==> config.mk <==
export PLATFORM = asap7
export DESIGN_NAME = regfile_write_arbiter
export DESIGN_NICKNAME = d
export VERILOG_FILES = /design/src/rtl/regfile_write_arbiter_pkg.sv /design/src/rtl/regfile_write_arbiter_rr_arbiter3.sv /design/src/rtl/regfile_write_arbiter.sv
export SDC_FILE = /design/constraint.sdc
export NUM_CORES = 1
export LEC_CHECK = 0
export ABC_AREA = 1
export BUFFER_PORTS_ARGS = -buffer_cell BUFx3_ASAP7_75t_R
export CORE_MARGIN = 2.5
export CORE_UTILIZATION = 30
export CORNER = BC
export DETAILED_ROUTE_END_ITERATION = 6
export HOLD_SLACK_MARGIN = 3.0
export PLACE_DENSITY = 0.63
export SYNTH_ARGS = -nofsm -noshare
export SYNTH_HDL_FRONTEND = slang
export SYNTH_SLANG_ARGS = --single-unit
==> constraint.sdc <==
# times in ps, capacitances in fF
create_clock -name clk -period 325 [get_ports clk]
set_clock_uncertainty 5 [all_clocks]
set_input_delay 81.25 -clock clk [delete_from_list [all_inputs] [get_ports clk]]
set_output_delay 81.25 -clock clk [all_outputs]
set_load 1 [all_outputs]
==> src/rtl/regfile_write_arbiter_pkg.sv <==
// Shared definitions for the register-file write arbiter and its register file.
// Requester indices, R0 index and default datapath widths.
package regfile_write_arbiter_pkg;

   typedef enum logic [1:0] {
      REQ_ALU = 2'd0,
      REQ_MEM = 2'd1,
      REQ_MD  = 2'd2
   } req_idx_e;

   localparam int unsigned NUM_REQ   = 3;
   localparam int unsigned R0_IDX    = 0;
   localparam int unsigned RF_DATA_W = 16;
   localparam int unsigned RF_ADDR_W = 4;

   // Successor in the round-robin ring; the unused encoding folds onto ALU.
   function automatic req_idx_e next_idx(input req_idx_e i);
      case (i)
         REQ_ALU: return REQ_MEM;
         REQ_MEM: return REQ_MD;
         default: return REQ_ALU;
      endcase
   endfunction

endpackage

==> src/rtl/regfile_write_arbiter_rr_arbiter3.sv <==
// Three-way round-robin grant generator: the requester after `last` has top priority.
// Produces a one-hot grant, or no grant when disabled or nobody is requesting.
module rr_arbiter3
   import regfile_write_arbiter_pkg::*;
(
   input  logic               en,
   input  logic [NUM_REQ-1:0] valid,
   input  req_idx_e           last,
   output logic [NUM_REQ-1:0] grant
);

   req_idx_e idx;

   always_comb begin
      grant = '0;
      idx   = next_idx(last);
      for (int unsigned i = 0; i < NUM_REQ; i++) begin
         if (en && (grant == '0) && valid[idx]) begin
            grant[idx] = 1'b1;
         end
         idx = next_idx(idx);
      end
   end

endmodule

==> src/rtl/regfile_write_arbiter.sv <==
// Shares the register-file write port among ALU, load unit and mul/div, one write per cycle.
// Tracks R0 locally because the register file rewrites R0 on every strobe.
module regfile_write_arbiter
   import regfile_write_arbiter_pkg::*;
#(
   parameter int unsigned         DATA_W   = RF_DATA_W,
   parameter int unsigned         ADDR_W   = RF_ADDR_W,
   parameter logic [DATA_W-1:0]   R0_RESET = '0
) (
   input  logic              clk,
   input  logic              reset,
   input  logic              hold,
   input  logic              alu_valid,
   output logic              alu_ready,
   input  logic [ADDR_W-1:0] alu_rd,
   input  logic [DATA_W-1:0] alu_data,
   input  logic              mem_valid,
   output logic              mem_ready,
   input  logic [ADDR_W-1:0] mem_rd,
   input  logic [DATA_W-1:0] mem_data,
   input  logic              md_valid,
   output logic              md_ready,
   input  logic [ADDR_W-1:0] md_rd,
   input  logic [DATA_W-1:0] md_data,
   input  logic              md_r0_en,
   input  logic [DATA_W-1:0] md_r0_data,
   output logic              registerWrite,
   output logic [ADDR_W-1:0] regWriteLocal,
   output logic [DATA_W-1:0] dataWrite,
   output logic [DATA_W-1:0] r0Write,
   output logic [DATA_W-1:0] r0_shadow,
   output logic              proto_err
);

   logic [NUM_REQ-1:0] valid_vec;
   logic [NUM_REQ-1:0] grant;
   logic               accept;

   req_idx_e           last_q, last_d;
   logic               reg_write_q, reg_write_d;
   logic [ADDR_W-1:0]  wr_addr_q, wr_addr_d;
   logic [DATA_W-1:0]  wr_data_q, wr_data_d;
   logic [DATA_W-1:0]  r0_write_q, r0_write_d;
   logic [DATA_W-1:0]  r0_shadow_q, r0_shadow_d;
   logic               proto_err_q, proto_err_d;

   logic [ADDR_W-1:0]  sel_rd;
   logic [DATA_W-1:0]  sel_data;
   logic               sel_r0_en;
   logic [DATA_W-1:0]  r0_new;

   always_comb begin
      valid_vec          = '0;
      valid_vec[REQ_ALU] = alu_valid;
      valid_vec[REQ_MEM] = mem_valid;
      valid_vec[REQ_MD]  = md_valid;
   end

   rr_arbiter3 u_rr (
      .en    (!hold && !reset),
      .valid (valid_vec),
      .last  (last_q),
      .grant (grant)
   );

   assign alu_ready = grant[REQ_ALU];
   assign mem_ready = grant[REQ_MEM];
   assign md_ready  = grant[REQ_MD];
   assign accept    = |grant;

   always_comb begin
      sel_rd    = alu_rd;
      sel_data  = alu_data;
      sel_r0_en = 1'b0;
      last_d    = last_q;
      if (grant[REQ_ALU]) begin
         last_d = REQ_ALU;
      end else if (grant[REQ_MEM]) begin
         sel_rd   = mem_rd;
         sel_data = mem_data;
         last_d   = REQ_MEM;
      end else if (grant[REQ_MD]) begin
         sel_rd    = md_rd;
         sel_data  = md_data;
         sel_r0_en = md_r0_en;
         last_d    = REQ_MD;
      end
   end

   // The dedicated R0 port wins over an addressed write to R0; otherwise R0 is re-driven unchanged.
   always_comb begin
      if (sel_r0_en)
         r0_new = md_r0_data;
      else if (sel_rd == ADDR_W'(R0_IDX))
         r0_new = sel_data;
      else
         r0_new = r0_shadow_q;
   end

   always_comb begin
      reg_write_d = accept;
      wr_addr_d   = wr_addr_q;
      wr_data_d   = wr_data_q;
      r0_write_d  = r0_write_q;
      r0_shadow_d = r0_shadow_q;
      proto_err_d = proto_err_q;
      if (accept) begin
         wr_addr_d   = sel_rd;
         wr_data_d   = sel_data;
         r0_write_d  = r0_new;
         r0_shadow_d = r0_new;
         if (grant[REQ_MD] && md_r0_en && (md_rd == ADDR_W'(R0_IDX)))
            proto_err_d = 1'b1;
      end
   end

   always_ff @(posedge clk) begin
      if (reset) begin
         last_q      <= REQ_MD;
         reg_write_q <= 1'b0;
         wr_addr_q   <= '0;
         wr_data_q   <= '0;
         r0_write_q  <= '0;
         r0_shadow_q <= R0_RESET;
         proto_err_q <= 1'b0;
      end else begin
         last_q      <= last_d;
         reg_write_q <= reg_write_d;
         wr_addr_q   <= wr_addr_d;
         wr_data_q   <= wr_data_d;
         r0_write_q  <= r0_write_d;
         r0_shadow_q <= r0_shadow_d;
         proto_err_q <= proto_err_d;
      end
   end

   assign registerWrite = reg_write_q;
   assign regWriteLocal = wr_addr_q;
   assign dataWrite     = wr_data_q;
   assign r0Write       = r0_write_q;
   assign r0_shadow     = r0_shadow_q;
   assign proto_err     = proto_err_q;

endmodule

# [After elaboration in Yosys (flattened, before gate mapping)]
# Cells that the tools add are included.
[word_totals] register_bits=40 wordCells=77 inputBits=83 output_inout_bits=57
[classes] eq_ne=3 n_reduce_logical=27 order_cmp=6 n_bitwise=2 n_mux=32
[ops] cell="two-way mux 16 bit" count=5
[ops] cell="two-way mux 4 bit" count=3
[ops] cell="case mux 2 bit (2 select lines)" count=3
[ops] cell="logical AND 1 bit" count=11
[ops] cell="less-than comparator 2 x 3 -> 1 bit, second input constant" count=3
[ops] cell="two-way mux 1 bit" count=9
[ops] cell="two-way mux 3 bit" count=3
[ops] cell="zero test 4 bit" count=2
[ops] cell="binary-select mux 1 bit (select 2 bit)" count=3
[ops] cell="demux 1 bit (select 2 bit)" count=3
[ops] cell="== test 2 x 1 -> 1 bit, second input constant" count=3
[ops] cell=">= comparator 2 x 1 -> 1 bit, second input constant" count=3
[ops] cell="zero test 2 bit" count=3
[ops] cell="zero test 3 bit" count=2
[ops] cell="two-way mux 2 bit" count=3
[ops] cell="bitwise OR 3 bit" count=2
[ops] cell="AND reduction 2 bit" count=2
[ops] cell="nonzero test 2 bit" count=2
[ops] cell="nonzero test 3 bit" count=1
[ops] cell="OR reduction 3 bit" count=1
[ops] cell="zero test 1 bit" count=2
[ops] cell="OR reduction 2 bit" count=1

# [Longest topological paths before layout]
# Gate-level depths: netlist (run 1).
[logic_depth] ltp_word=21 ltp_mapped=18 mapped_depth_nobuf=15

# [Modules after synthesis]
# From an unflattened synthesis (run 1), not the netlist that was laid out.
[unflattened] hier_cells=434 area_unflattened_um2=48.041
[by_module_without_submodules] module="regfile_write_arbiter" area_per_inst_um2=44.104 instances=1 seq_area_each_um2=11.664 cells_per_inst=394
[by_module_without_submodules] module="rr_arbiter3" area_per_inst_um2=3.937 instances=1 seq_area_each_um2=0.000 cells_per_inst=40

# [Worst setup path after synthesis (run 1)]
# No wires, ideal clock.
[synth_path] path_kind="in2reg" start="input port reset" end="register r0_shadow_q[2], in the netlist r0_shadow[2]" path_slack_ps=-26.4 t_required_ps=308.4 arrival_time_ps=334.8 setup_time_ps=11.6 n_path_buf=3 stages=16 cell_sequence="BUFx3 NOR2x1 INVx1 NOR3x2 NAND2x1 OAI21x1 NOR2x2 INVx2 BUFx4f NAND2x1 OAI21x1 NOR2x1 AOI21x1 BUFx6f OAI21x1 AOI21x1"
[synth_between] elab_chain_len=18 word_cells_on_any_way=29 classes_between="mux (14); bitwise (2); reduce/logical (13)"
[synth_lines] item="start, declared" line_no="regfile_write_arbiter.sv:11" source="input logic reset,"
[synth_lines] item="zero test 1 bit" line_no="regfile_write_arbiter.sv:60" source=".en (!hold && !reset),"
[synth_lines] item="logical AND 1 bit" line_no="regfile_write_arbiter.sv:60"
[synth_lines] item="logical AND 1 bit" line_no="regfile_write_arbiter_rr_arbiter3.sv:18" source="if (en && (grant == '0) && valid[idx]) begin"
[synth_lines] item="two-way mux 3 bit" line_no="regfile_write_arbiter_rr_arbiter3.sv:18"
[synth_lines] item="zero test 3 bit" line_no="regfile_write_arbiter_rr_arbiter3.sv:18"
[synth_lines] item="logical AND 1 bit (2 in series)" line_no="regfile_write_arbiter_rr_arbiter3.sv:18"
[synth_lines] item="two-way mux 3 bit" line_no="regfile_write_arbiter_rr_arbiter3.sv:18"
[synth_lines] item="zero test 3 bit" line_no="regfile_write_arbiter_rr_arbiter3.sv:18"
[synth_lines] item="logical AND 1 bit (2 in series)" line_no="regfile_write_arbiter_rr_arbiter3.sv:18"
[synth_lines] item="two-way mux 3 bit" line_no="regfile_write_arbiter_rr_arbiter3.sv:18"
[synth_lines] item="two-way mux 4 bit" line_no="regfile_write_arbiter.sv:82" source="end else if (grant[REQ_MD]) begin"
[synth_lines] item="two-way mux 4 bit" line_no="regfile_write_arbiter.sv:78" source="end else if (grant[REQ_MEM]) begin"
[synth_lines] item="two-way mux 4 bit" line_no="regfile_write_arbiter.sv:76" source="if (grant[REQ_ALU]) begin"
[synth_lines] item="zero test 4 bit" line_no="regfile_write_arbiter.sv:94" source="else if (sel_rd == ADDR_W'(R0_IDX))"
[synth_lines] item="nonzero test 2 bit (no line)"
[synth_lines] item="AND reduction 2 bit (no line)"
[synth_lines] item="end signal, assigned" line_no="regfile_write_arbiter.sv:132" source="r0_shadow_q <= r0_shadow_d;"
[synth_lines] item="end, declared" line_no="regfile_write_arbiter.sv:44" source="logic [DATA_W-1:0] r0_shadow_q, r0_shadow_d;"
# Parallel ways exist; a longest one is shown, timed or not. The select of a mux whose other input is x is not followed.
# A chain may end at the register's enable or synchronous reset.

# [Worst setup path in the final report (run 1)]
[layout_path] start="register last_q[1]" end="output port alu_ready"
[layout_between] elab_chain_len=15 word_cells_on_any_way=42 classes_between="order compare (6); eq/ne (3); mux (18); bitwise (2); reduce/logical (13)"
[layout_lines] item="start, declared" line_no="regfile_write_arbiter.sv:39" source="req_idx_e last_q, last_d;"
[layout_lines] item="start signal, assigned" line_no="regfile_write_arbiter.sv:127" source="last_q <= last_d;"
[layout_lines] item="== test 2 x 1 -> 1 bit or zero test 2 bit (tied branches)" line_no="regfile_write_arbiter_pkg.sv:18" source="case (i)"
[layout_lines] item="case mux 2 bit (2 select lines) (*)" line_no="regfile_write_arbiter_pkg.sv:18"
[layout_lines] item="parallel branches: the longest is 12 deep, another holds less-than comparator 2 x 3 -> 1 bit"
[layout_lines] item="two-way mux 3 bit (*)" line_no="regfile_write_arbiter_rr_arbiter3.sv:18"
[layout_lines] item="end, declared" line_no="regfile_write_arbiter.sv:14" source="output logic alu_ready,"
# Every way passes the cells marked *. The select of a mux whose other input is x is not followed.

==> flow_summary_export.csv, run 1 <==
group,metric,value,unit
power_and_ir_drop,p_comb_share,42.5,%
logic_synthesis,ys_seq_area_share,24.7,%
worst_hold_path,hp-class,"flop to flop",
placed_design,place_inst,622,
timing,hold_viol_final,0,
worst_setup_path,worstPathArrival,231,ps
worst_setup_path,endpoint_kind,"output port",
timing,setup_viol,0,
clock_network,h-tree-depth,2,
logic_synthesis,synthTopCellsByArea,"DFFHQNx1, OAI21x1, AOI21x1",
power_and_ir_drop,leakagePower,45.4,nW
power_and_ir_drop,p_total,0.000653,W
logic_synthesis,ys_types,26,
cells_and_area,antenna_cells,0,
logic_synthesis,netlist_instances,411,
timing,tightest_slew,119,ps
placed_design,postPlaceCellArea,61.1,um^2
timing,fin_crit_sh,97.8,%
worst_setup_path,cp.required,239,ps
clock_network,hold_buffers,0,
routing,num_vias,3878,
power_and_ir_drop,p_sw_share,33.8,%
cells_and_area,nets,638,
cells_and_area,seqCellArea,11.7,um^2
cells_and_area,layout.cells.non_filler,646,
logic_synthesis,yosys_warnings,1,
floorplan,die_height,17.5,um
logic_synthesis,synth-seq-cells,40,
logic_synthesis,syn_avg_cell_area,0.115,um^2
power_and_ir_drop,pwr_density_cell,10200,mW/mm^2
placed_design,gp_congestion,0.596,
cells_and_area,multi_input_area,29.5,um^2
floorplan,core_area,152,um^2
timing,min_period,318,ps
flow_run,maxCapViolations,0,
global_route,first_global_vias,3845,
power_and_ir_drop,switching_power,0.000221,W
routing,drt_iter0_markers,26,
routing,drc_errors,0,
worst_setup_path,crit_path_max_fanout,6,
cells_and_area,fin_util,42.1,%
global_route,overflow,0,
global_route,gr-usage-all-layers,5.59,%
logic_synthesis,synth_most_common_cell,"OAI21x1",
routing,drtAntennaViolNets,0,
power_and_ir_drop,clkPwrFrac,23.3,%
floorplan,dieWidth,17.5,um
global_route,grt_max_degree,35,
logic_synthesis,synth_ff_type,"DFFHQNx1",
clock_network,path_clk_slew,19,ps
routing,wire_per_inst,2.22,um
logic_synthesis,synth_common_cells,"OAI21x1, INVx1, AOI21x1",
clock_network,cts-root-buf,"BUFx4",
routing,drtPass1Iterations,4,
global_route,grt_pass1_wl,2.12,mm
timing,maxSlewHeadroom,62.8,%
cells_and_area,nFillCells,793,
logic_synthesis,syn_area,47.2,um^2
routing,via_per_inst,6.00,
placed_design,io_buffers,139,
floorplan,dieArea,308,um^2
timing,slew_violations,0,
clock_network,clock_path_buffers,2,
cells_and_area,post-route-cell-area,63.8,um^2
power_and_ir_drop,p_int,0.000432,W
placed_design,dp_hpwl,1.23,mm
power_and_ir_drop,seqPwrFrac,34.3,%
cells_and_area,syn2layout_area_growth,35.2,%
timing,rsz0062_at_grt,"yes",
timing,max_freq,3150,MHz
clock_network,cts_tree,"built",
worst_setup_path,startpoint_type,"flop",
floorplan,ioPinCount,140,
logic_synthesis,synth.net_count,494,
clock_network,numClockSinks,40,
logic_synthesis,async_reset_ff_share,0,%
worst_setup_path,criticalPathCategory,"flop to output port",
power_and_ir_drop,ir_worst_vdd,2.71,mV
clock_network,numCtsBuffers,5,
floorplan,initial_utilization,31.1,%
logic_synthesis,synth_top_area_cell,"DFFHQNx1",
logic_synthesis,synth_top_area_share,24.7,%
floorplan,rows,45,
cells_and_area,drive_gt1_share,49.1,%
clock_network,clk_latency,43,ps
status,outcome,"finished, final reports clean",
routing,drt-total-wl,1.44,mm
-- placed cells by master, fill, tap and decap left out, types with 7 or more instances in the layout --
cell type,count
BUFx3,169
OAI21x1,57
INVx1,55
AOI21x1,50
DFFHQNx1,38
NAND2x1,34
OA21x2,26
AND2x2,21
NAND3x1,19
OR2x2,17
AO21x1,17
NOR2x1,9
BUFx6f,8
NOR2x2,7
-- flip-flops by register name (all words and copies together) (netlist names) --
| name | count |
|---|---|
| r0_shadow | 16 |
| proto_err | 1 |
| registerWrite | 1 |
| last_q | 2 |
| dataWrite | 16 |
| regWriteLocal | 4 |
-- logic make-up (layout without fill, tap and decap cells) --
group	count (synthesis)	count (layout)	share of synthesized area (%)
AO/OA/AOI/OAI	150	150	35.2
AND/OR/NAND/NOR	119	119	27.0
flip-flops	40	40	24.7
buffers and inverters	102	247	13.1
-- repair_timing --
action,CTS,global route
gates cloned,1,0
pin swaps,1,4
setup endpoints to repair,3,3
gates resized for setup,7,1
endpoints found under the hold margin,0,0
setup buffers,3,12
-- power by group through the flow --
stage	logic (W)	registers [W]	clock network, W
3_5_place_dp	0.000270	0.000233	0
3_3_place_gp	0.000269	0.000233	0
2_1_floorplan	0.000187	0.000230	0
6_report	0.000278	0.000224	0.000152
5_1_grt	0.000291	0.000225	0.000159
4_1_cts	0.000277	0.000224	0.000153
-- worst paths after layout --
path                                start      endpoint  slack [ps]  depth (start not counted)
worst min register to register  proto_err     proto_err          33                          1
worst min-delay path            proto_err     proto_err          33                          1
worst max register to register  last_q[1]  r0_shadow[8]          13                         18
worst max-delay path            last_q[1]     alu_ready           7                         11
-- critical path, stage by stage (launching register included) --
cell and delay [ps]:
DFFHQNx2 43, BUFx6f 17, INVx4 9, NAND2x1 10, OAI21x1 10, NOR2x1 9
NOR2x1 12, NAND2x2 15, OR2x2 16, AND3x2 23, INVx1 7, BUFx3 13
-- metal layers --
layer / track usage [%] / up-vias / routed length (um)
M7: 0 / - / 0
M6: 0 / 0 / 0
M5: 3.96 / 2 / 174
M4: 3.35 / 100 / 167
M3: 9.98 / 203 / 609
M2: 10.4 / 1979 / 484
M1: - / 1594 / -
-- cell type report --
type	instances	share of cell area, %
clock buffer	8	1.71
inverter	61	4.52
multi-input combinational	269	46.2
sequential	40	18.3
tap	90	4.11
timing repair buffer	177	25.0
timing repair inverter	1	0.0914
-- through the flow --
stage               hold WS [ps]  setup TNS (ps)  setup slack (ps)
floorplan                   30.3            -174             -15.8
global placement            31.9               0              2.79
detailed placement          32.5           -4.55             -1.55
CTS                         33.0               0             0.246
global route                33.8           -4.51             -2.49
finish                      32.8               0              7.27
Note: power is estimated with default switching activity, not from simulation.
==> run 2, diff against run 1 <==
--- a/config.mk
+++ b/config.mk
@@ -13,6 +13,7 @@
 export DETAILED_ROUTE_END_ITERATION = 6
 export HOLD_SLACK_MARGIN = 3.0
 export PLACE_DENSITY = 0.63
+export RECOVER_POWER = 100
 export SYNTH_ARGS = -nofsm -noshare
 export SYNTH_HDL_FRONTEND = slang
 export SYNTH_SLANG_ARGS = --single-unit
==> run 2 against run 1 <==
Utilization is 0.56 points lower. Total power down 1.4%. First-iteration DRC count increased by 7.7%. Via count up 0.88%. Sequential cell count unchanged. Global-route usage did not move. Combinational power down 3%. Critical path depth unchanged. Clock-buffer cell count did not move. Largest power group unchanged.
==> flow_summary_export.csv, run 2 (synthesis gave the netlist of run 1 again) <==
group,metric,value,unit
status,outcome,"finished, final reports clean",
timing,maxSlewHeadroom,62.8,%
global_route,grt_pass1_wl,2.12,mm
cells_and_area,syn2layout_area_growth,33.4,%
cells_and_area,nets,638,
global_route,overflow,0,
clock_network,clock_path_buffers,2,
power_and_ir_drop,p_comb_share,41.8,%
clock_network,cts_tree,"built",
routing,drtAntennaViolNets,0,
worst_hold_path,worstHoldPathCells,1,
routing,num_vias,3912,
floorplan,dieWidth,17.5,um
worst_setup_path,crit_path_max_fanout,6,
power_and_ir_drop,leakagePower,43.6,nW
global_route,grt_max_degree,35,
clock_network,numClockSinks,40,
routing,wire_per_inst,2.23,um
timing,tightest_slew,119,ps
routing,drc_errors,0,
routing,drt_iter0_markers,28,
power_and_ir_drop,clkPwrFrac,23.5,%
floorplan,ioPinCount,140,
clock_network,clk_latency,43,ps
routing,drtPass1Iterations,4,
routing,drt-total-wl,1.44,mm
power_and_ir_drop,switching_power,0.000219,W
cells_and_area,drive_gt1_share,48.9,%
power_and_ir_drop,seqPwrFrac,34.7,%
timing,max_freq,3150,MHz
placed_design,gp_congestion,0.596,
placed_design,io_buffers,139,
cells_and_area,nFillCells,824,
floorplan,rows,45,
timing,setup_viol,0,
floorplan,die_height,17.5,um
floorplan,dieArea,308,um^2
cells_and_area,mostFrequentLayoutCell,"BUFx3",
floorplan,initial_utilization,31.1,%
timing,whs,33.2,ps
cells_and_area,mostFrequentLayoutCells,"BUFx3, OAI21x1, INVx1, BUFx2, AOI21x1",
worst_hold_path,hp-class,"flop to flop",
timing,min_period,318,ps
placed_design,dp_hpwl,1.23,mm
global_route,gr-usage-all-layers,5.59,%
clock_network,path_clk_slew,19,ps
routing,via_per_inst,6.06,
worst_setup_path,startpoint_type,"flop",
power_and_ir_drop,pwr_density_cell,10200,mW/mm^2
clock_network,h-tree-depth,2,
clock_network,numCtsBuffers,5,
timing,rsz0062_at_grt,"yes",
worst_setup_path,criticalPathCategory,"flop to output port",
floorplan,core_area,152,um^2
power_and_ir_drop,p_int,0.000425,W
timing,slew_violations,0,
global_route,first_global_vias,3845,
timing,fin_crit_sh,97.8,%
clock_network,cts-root-buf,"BUFx4",
worst_setup_path,ff2ff_path_depth,18,
power_and_ir_drop,p_sw_share,34.0,%
timing,setup_tns,0,ps
flow_run,maxCapViolations,0,
worst_setup_path,endpoint_kind,"output port",
worst_setup_path,cp.required,239,ps
power_and_ir_drop,ir_worst_vdd,2.70,mV
worst_setup_path,worstPathArrival,232,ps
timing,hold_viol_final,0,
cells_and_area,antenna_cells,0,
run 2: cell count changes in the layout (fill, tap and decap cells not counted):
cell   delta
BUFx2    +56
INVx3     -1
BUFx3    -56
INVx1     +1
run 2: worst max-delay path: stages, from the launching register on:
cell and delay [ps]:
DFFHQNx2 43, BUFx6f 17, INVx4 9, NAND2x1 10, OAI21x1 10, NOR2x1 9, NOR2x1 12, NAND2x2 15
OR2x2 16, AND3x2 23, INVx1 7, BUFx3 13
run 2: final timing paths:
kind / start / endpoint / slack, ps
setup reg to reg: last_q[1] / r0_shadow[8] / 12
hold / removal: proto_err / proto_err / 33
hold reg to reg: proto_err / proto_err / 33
setup / recovery: last_q[1] / alu_ready / 7
run 2: power groups by stage:
stage	registers (W)	logic, W	clock network (W)
after floorplan	0.000230	0.000187	0
after detailed placement	0.000233	0.000270	0
after global routing	0.000225	0.000283	0.000159
final	0.000224	0.000269	0.000151
after global placement	0.000233	0.000269	0
after CTS	0.000224	0.000277	0.000153
run 2: repair_timing:
action,4_1_cts,5_1_grt
hold buffers,0,0
endpoints found under the setup margin,3,3
setup buffers,3,12
gates resized for setup,7,1
pin swaps,1,4
gates cloned,1,0
run 2: layer usage:
layer  wire length (um)  vias to the layer above  part of all wire, %  track usage (%)
M3                  614                      211                   43             9.98
M1                    -                     1594                    -                -
M2                  495                     2007                   34             10.4
M5                  170                        2                   12             3.96
M4                  161                       98                   11             3.35
M6                    0                        0                    0                0
M7                    0                        -                    0                0
run 2: layout make-up:
cell class,count,area (um^2),share of cell area (%)
Multi-Input combinational cell,269,29.5,46.9
Timing Repair Buffer,177,15.1,24.0
Sequential cell,40,11.7,18.6
Inverter,61,2.86,4.54
Tap cell,90,2.62,4.17
Clock buffer,8,1.09,1.74
Timing Repair inverter,1,0.0583,0.0926
run 2: metrics by stage:
step / power [W] / setup slack [ps] / cells / util, % / instance area, um^2
global placement: 0.000502 / 2.79 / 622 / 40.3 / 61.1
finish: 0.000645 / 7.19 / 646 / 41.5 / 63.0
global route: 0.000667 / -2.49 / 646 / 41.5 / 63.0
detailed placement: 0.000503 / -1.55 / 622 / 40.3 / 61.1
CTS: 0.000654 / 0.246 / 634 / 41.4 / 62.7
floorplan: 0.000417 / -15.8 / 411 / - / 47.5
==> run 3, diff against run 2 <==
--- a/config.mk
+++ b/config.mk
@@ -5,14 +5,13 @@
 export SDC_FILE = /design/constraint.sdc
 export NUM_CORES = 1
 export LEC_CHECK = 0
-export ABC_AREA = 1
 export BUFFER_PORTS_ARGS = -buffer_cell BUFx3_ASAP7_75t_R
 export CORE_MARGIN = 2.5
 export CORE_UTILIZATION = 30
 export CORNER = BC
 export DETAILED_ROUTE_END_ITERATION = 6
 export HOLD_SLACK_MARGIN = 3.0
-export PLACE_DENSITY = 0.63
+export PLACE_DENSITY = 0.64
 export RECOVER_POWER = 100
 export SYNTH_ARGS = -nofsm -noshare
 export SYNTH_HDL_FRONTEND = slang
==> run 3 against run 2 <==
Area after synthesis shrank 8.9%. Synthesized cell count shrank 13%. Clock-buffer cell count shrank 3. Global-route usage shrank 0.071 points. Die area shrank 6.4%. Final area shrank 13%. Utilization shrank 1.7 points. Critical path type unchanged. Largest cell class unchanged.
==> flow_summary_export.csv, run 3 <==
group,metric,value,unit
worst_setup_path,cp.required,239,ps
routing,drt-total-wl,1.36,mm
global_route,grt_max_degree,40,
flow_run,maxCapViolations,0,
timing,whs,32.0,ps
clock_network,h-tree-depth,2,
timing,min_period,303,ps
timing,hold_viol_final,0,
routing,wire_per_inst,2.44,um
logic_synthesis,synth-seq-cells,40,
power_and_ir_drop,ir_worst_vdd,2.36,mV
timing,fin_crit_sh,93.4,%
floorplan,dieWidth,17.0,um
worst_setup_path,worstPathArrival,217,ps
clock_network,postCtsSetupBuffers,0,
worst_setup_path,crit_path_max_fanout,17,
worst_setup_path,endpoint_kind,"output port",
worst_hold_path,hold_start,"proto_err",
timing,setup_tns,0,ps
routing,via_per_inst,6.47,
floorplan,dieArea,288,um^2
logic_synthesis,synth_top_area_share,27.1,%
timing,tightest_slew,174,ps
logic_synthesis,ys_types,24,
power_and_ir_drop,pwr_density_cell,8400,mW/mm^2
logic_synthesis,synth_most_common_cell,"OA21x2",
worst_setup_path,critical_path.cell_chain,"NAND2x1 -> AO211x2 -> INVx3 -> BUFx2 -> BUFx3",
global_route,first_global_vias,3548,
timing,maxSlewHeadroom,45.5,%
clock_network,clk_latency,42,ps
worst_setup_path,cp_top_family,"buffers and inverters",
worst_setup_path,cp-startpoint,"last_q[1]",
placed_design,postPlaceCellArea,55.2,um^2
worst_setup_path,criticalPathCategory,"flop to output port",
placed_design,gp_congestion,0.571,
cells_and_area,mostFrequentLayoutCells,"BUFx3, BUFx2, OA21x2",
logic_synthesis,syn_area,43.0,um^2
floorplan,initial_utilization,31.2,%
global_route,overflow,0,
cells_and_area,fin_util,39.9,%
clock_network,cts-resized-gates,0,
worst_setup_path,path_buf_inv,3,
timing,slew_violations,0,
floorplan,die_height,17.0,um
clock_network,numClockSinks,40,
clock_network,cts-root-buf,"BUFx4",
status,outcome,"finished, final reports clean",
power_and_ir_drop,leakagePower,34.1,nW
logic_synthesis,async_reset_ff_share,0,%
cells_and_area,antenna_cells,0,
logic_synthesis,synth_common_cells,"OA21x2, INVx1, BUFx2, DFFHQNx1, NOR2x1",
cells_and_area,nets,554,
placed_design,io_buffers,139,
routing,dr_wl_m4,239,um
clock_network,clock_path_buffers,2,
placed_design,dp_hpwl,1.14,mm
routing,wl_m2,462,um
logic_synthesis,synth_top_area_cell,"DFFHQNx1",
logic_synthesis,synth_ff_type,"DFFHQNx1",
routing,num_vias,3613,
logic_synthesis,yosys_warnings,1,
routing,drtAntennaViolNets,0,
timing,setup_viol,0,
routing,dr_wl_m3,552,um
floorplan,rows,43,
routing,drtPass1Iterations,4,
logic_synthesis,synthTopCellsByArea,"DFFHQNx1, OA21x2, OA31x2",
cells_and_area,drive_gt1_share,57.6,%
routing,drt_iter0_markers,126,
worst_setup_path,cp_slowest_cell,"DFFHQNx1",
logic_synthesis,ys_seq_area_share,27.1,%
clock_network,path_clk_slew,19,ps
floorplan,core_area,138,um^2
routing,drc_errors,0,
cells_and_area,post-route-cell-area,55.0,um^2
worst_setup_path,slowest_delay,53,ps
cells_and_area,syn2layout_area_growth,27.9,%
worst_hold_path,hp-class,"flop to flop",
worst_setup_path,startpoint_type,"flop",
clock_network,numCtsBuffers,5,
timing,rsz0062_at_grt,"no",
floorplan,ioPinCount,140,
timing,max_freq,3290,MHz
logic_synthesis,syn_avg_cell_area,0.120,um^2
worst_setup_path,reg2reg_from,"last_q[0]",
logic_synthesis,synth.net_count,441,
clock_network,cts_tree,"built",
global_route,gr-usage-all-layers,5.52,%
global_route,grt_pass1_wl,1.98,mm
logic_synthesis,netlist_instances,358,
cells_and_area,mostFrequentLayoutCell,"BUFx3",
clock_network,hold_buffers,0,
[run 3: cell count changes in the layout (fill, tap and decap cells not counted), sizes merged, moves of 6 or more]
cell    change
INV        -17
AND3       +19
NAND2      -18
BUF        -29
OAI21      -56
OA211      +17
OA21       +16
AOI21      -30
NOR2        +6
NAND3      -19
AOI211     +16
AO21        -7
OA31       +16
[run 3: final timing paths]
| path | slack [ps] | depth (start not counted) | endpoint |
|---|---|---|---|
| setup reg to reg | 39 | 8 | r0_shadow[6] |
| setup / recovery | 22 | 5 | mem_ready |
| hold reg to reg | 32 | 1 | proto_err |
| hold / removal | 32 | 1 | proto_err |
[run 3: kinds of logic (layout without fill, tap and decap cells)]
logic type | after synthesis | count (layout) | synth area share [%]
compound gates | 127 | 127 | 38.9
buf+inv | 87 | 201 | 12.7
flops | 40 | 40 | 27.1
simple gates | 104 | 104 | 21.3
[run 3: stage by stage]
stage               total power [W]  std cells  worst slack [ps]
CTS                        0.000470        558              33.6
global placement           0.000364        550              32.9
global route               0.000477        558              14.3
detailed placement         0.000365        550              27.8
floorplan                  0.000311        358              17.4
finish                     0.000462        558              21.5
[run 3: metal layers]
layer	global-route usage [%]	share of wire [%]
M7	0	0
M6	0	0
M5	2.52	7.7
M4	4.64	18
M3	9.77	41
M2	10.4	34
[run 3: power breakdown]
part           internal [W]  switching (W)  leakage, nW
sequential         0.000198     0.00000581         6.54
clock             0.0000420      0.0000682        0.527
combinational     0.0000800      0.0000679         27.1
[run 3: worst reg2reg max path: cells and delay by family (launching register included)]
kind | cells | stage delay (ps)
compound gates | 4 | 96
buf+inv | 2 | 87
simple gates | 2 | 38
flops | 1 | 50
[run 3: area by class of cell]
type / count / area, um^2
Clock inverter: 3 / 0.219
Multi-Input combinational cell: 231 / 25.9
Tap cell: 86 / 2.51
Sequential cell: 40 / 11.7
Inverter: 42 / 1.87
Clock buffer: 5 / 0.510
Timing Repair Buffer: 151 / 12.4
Fill cell: 771 / 82.9
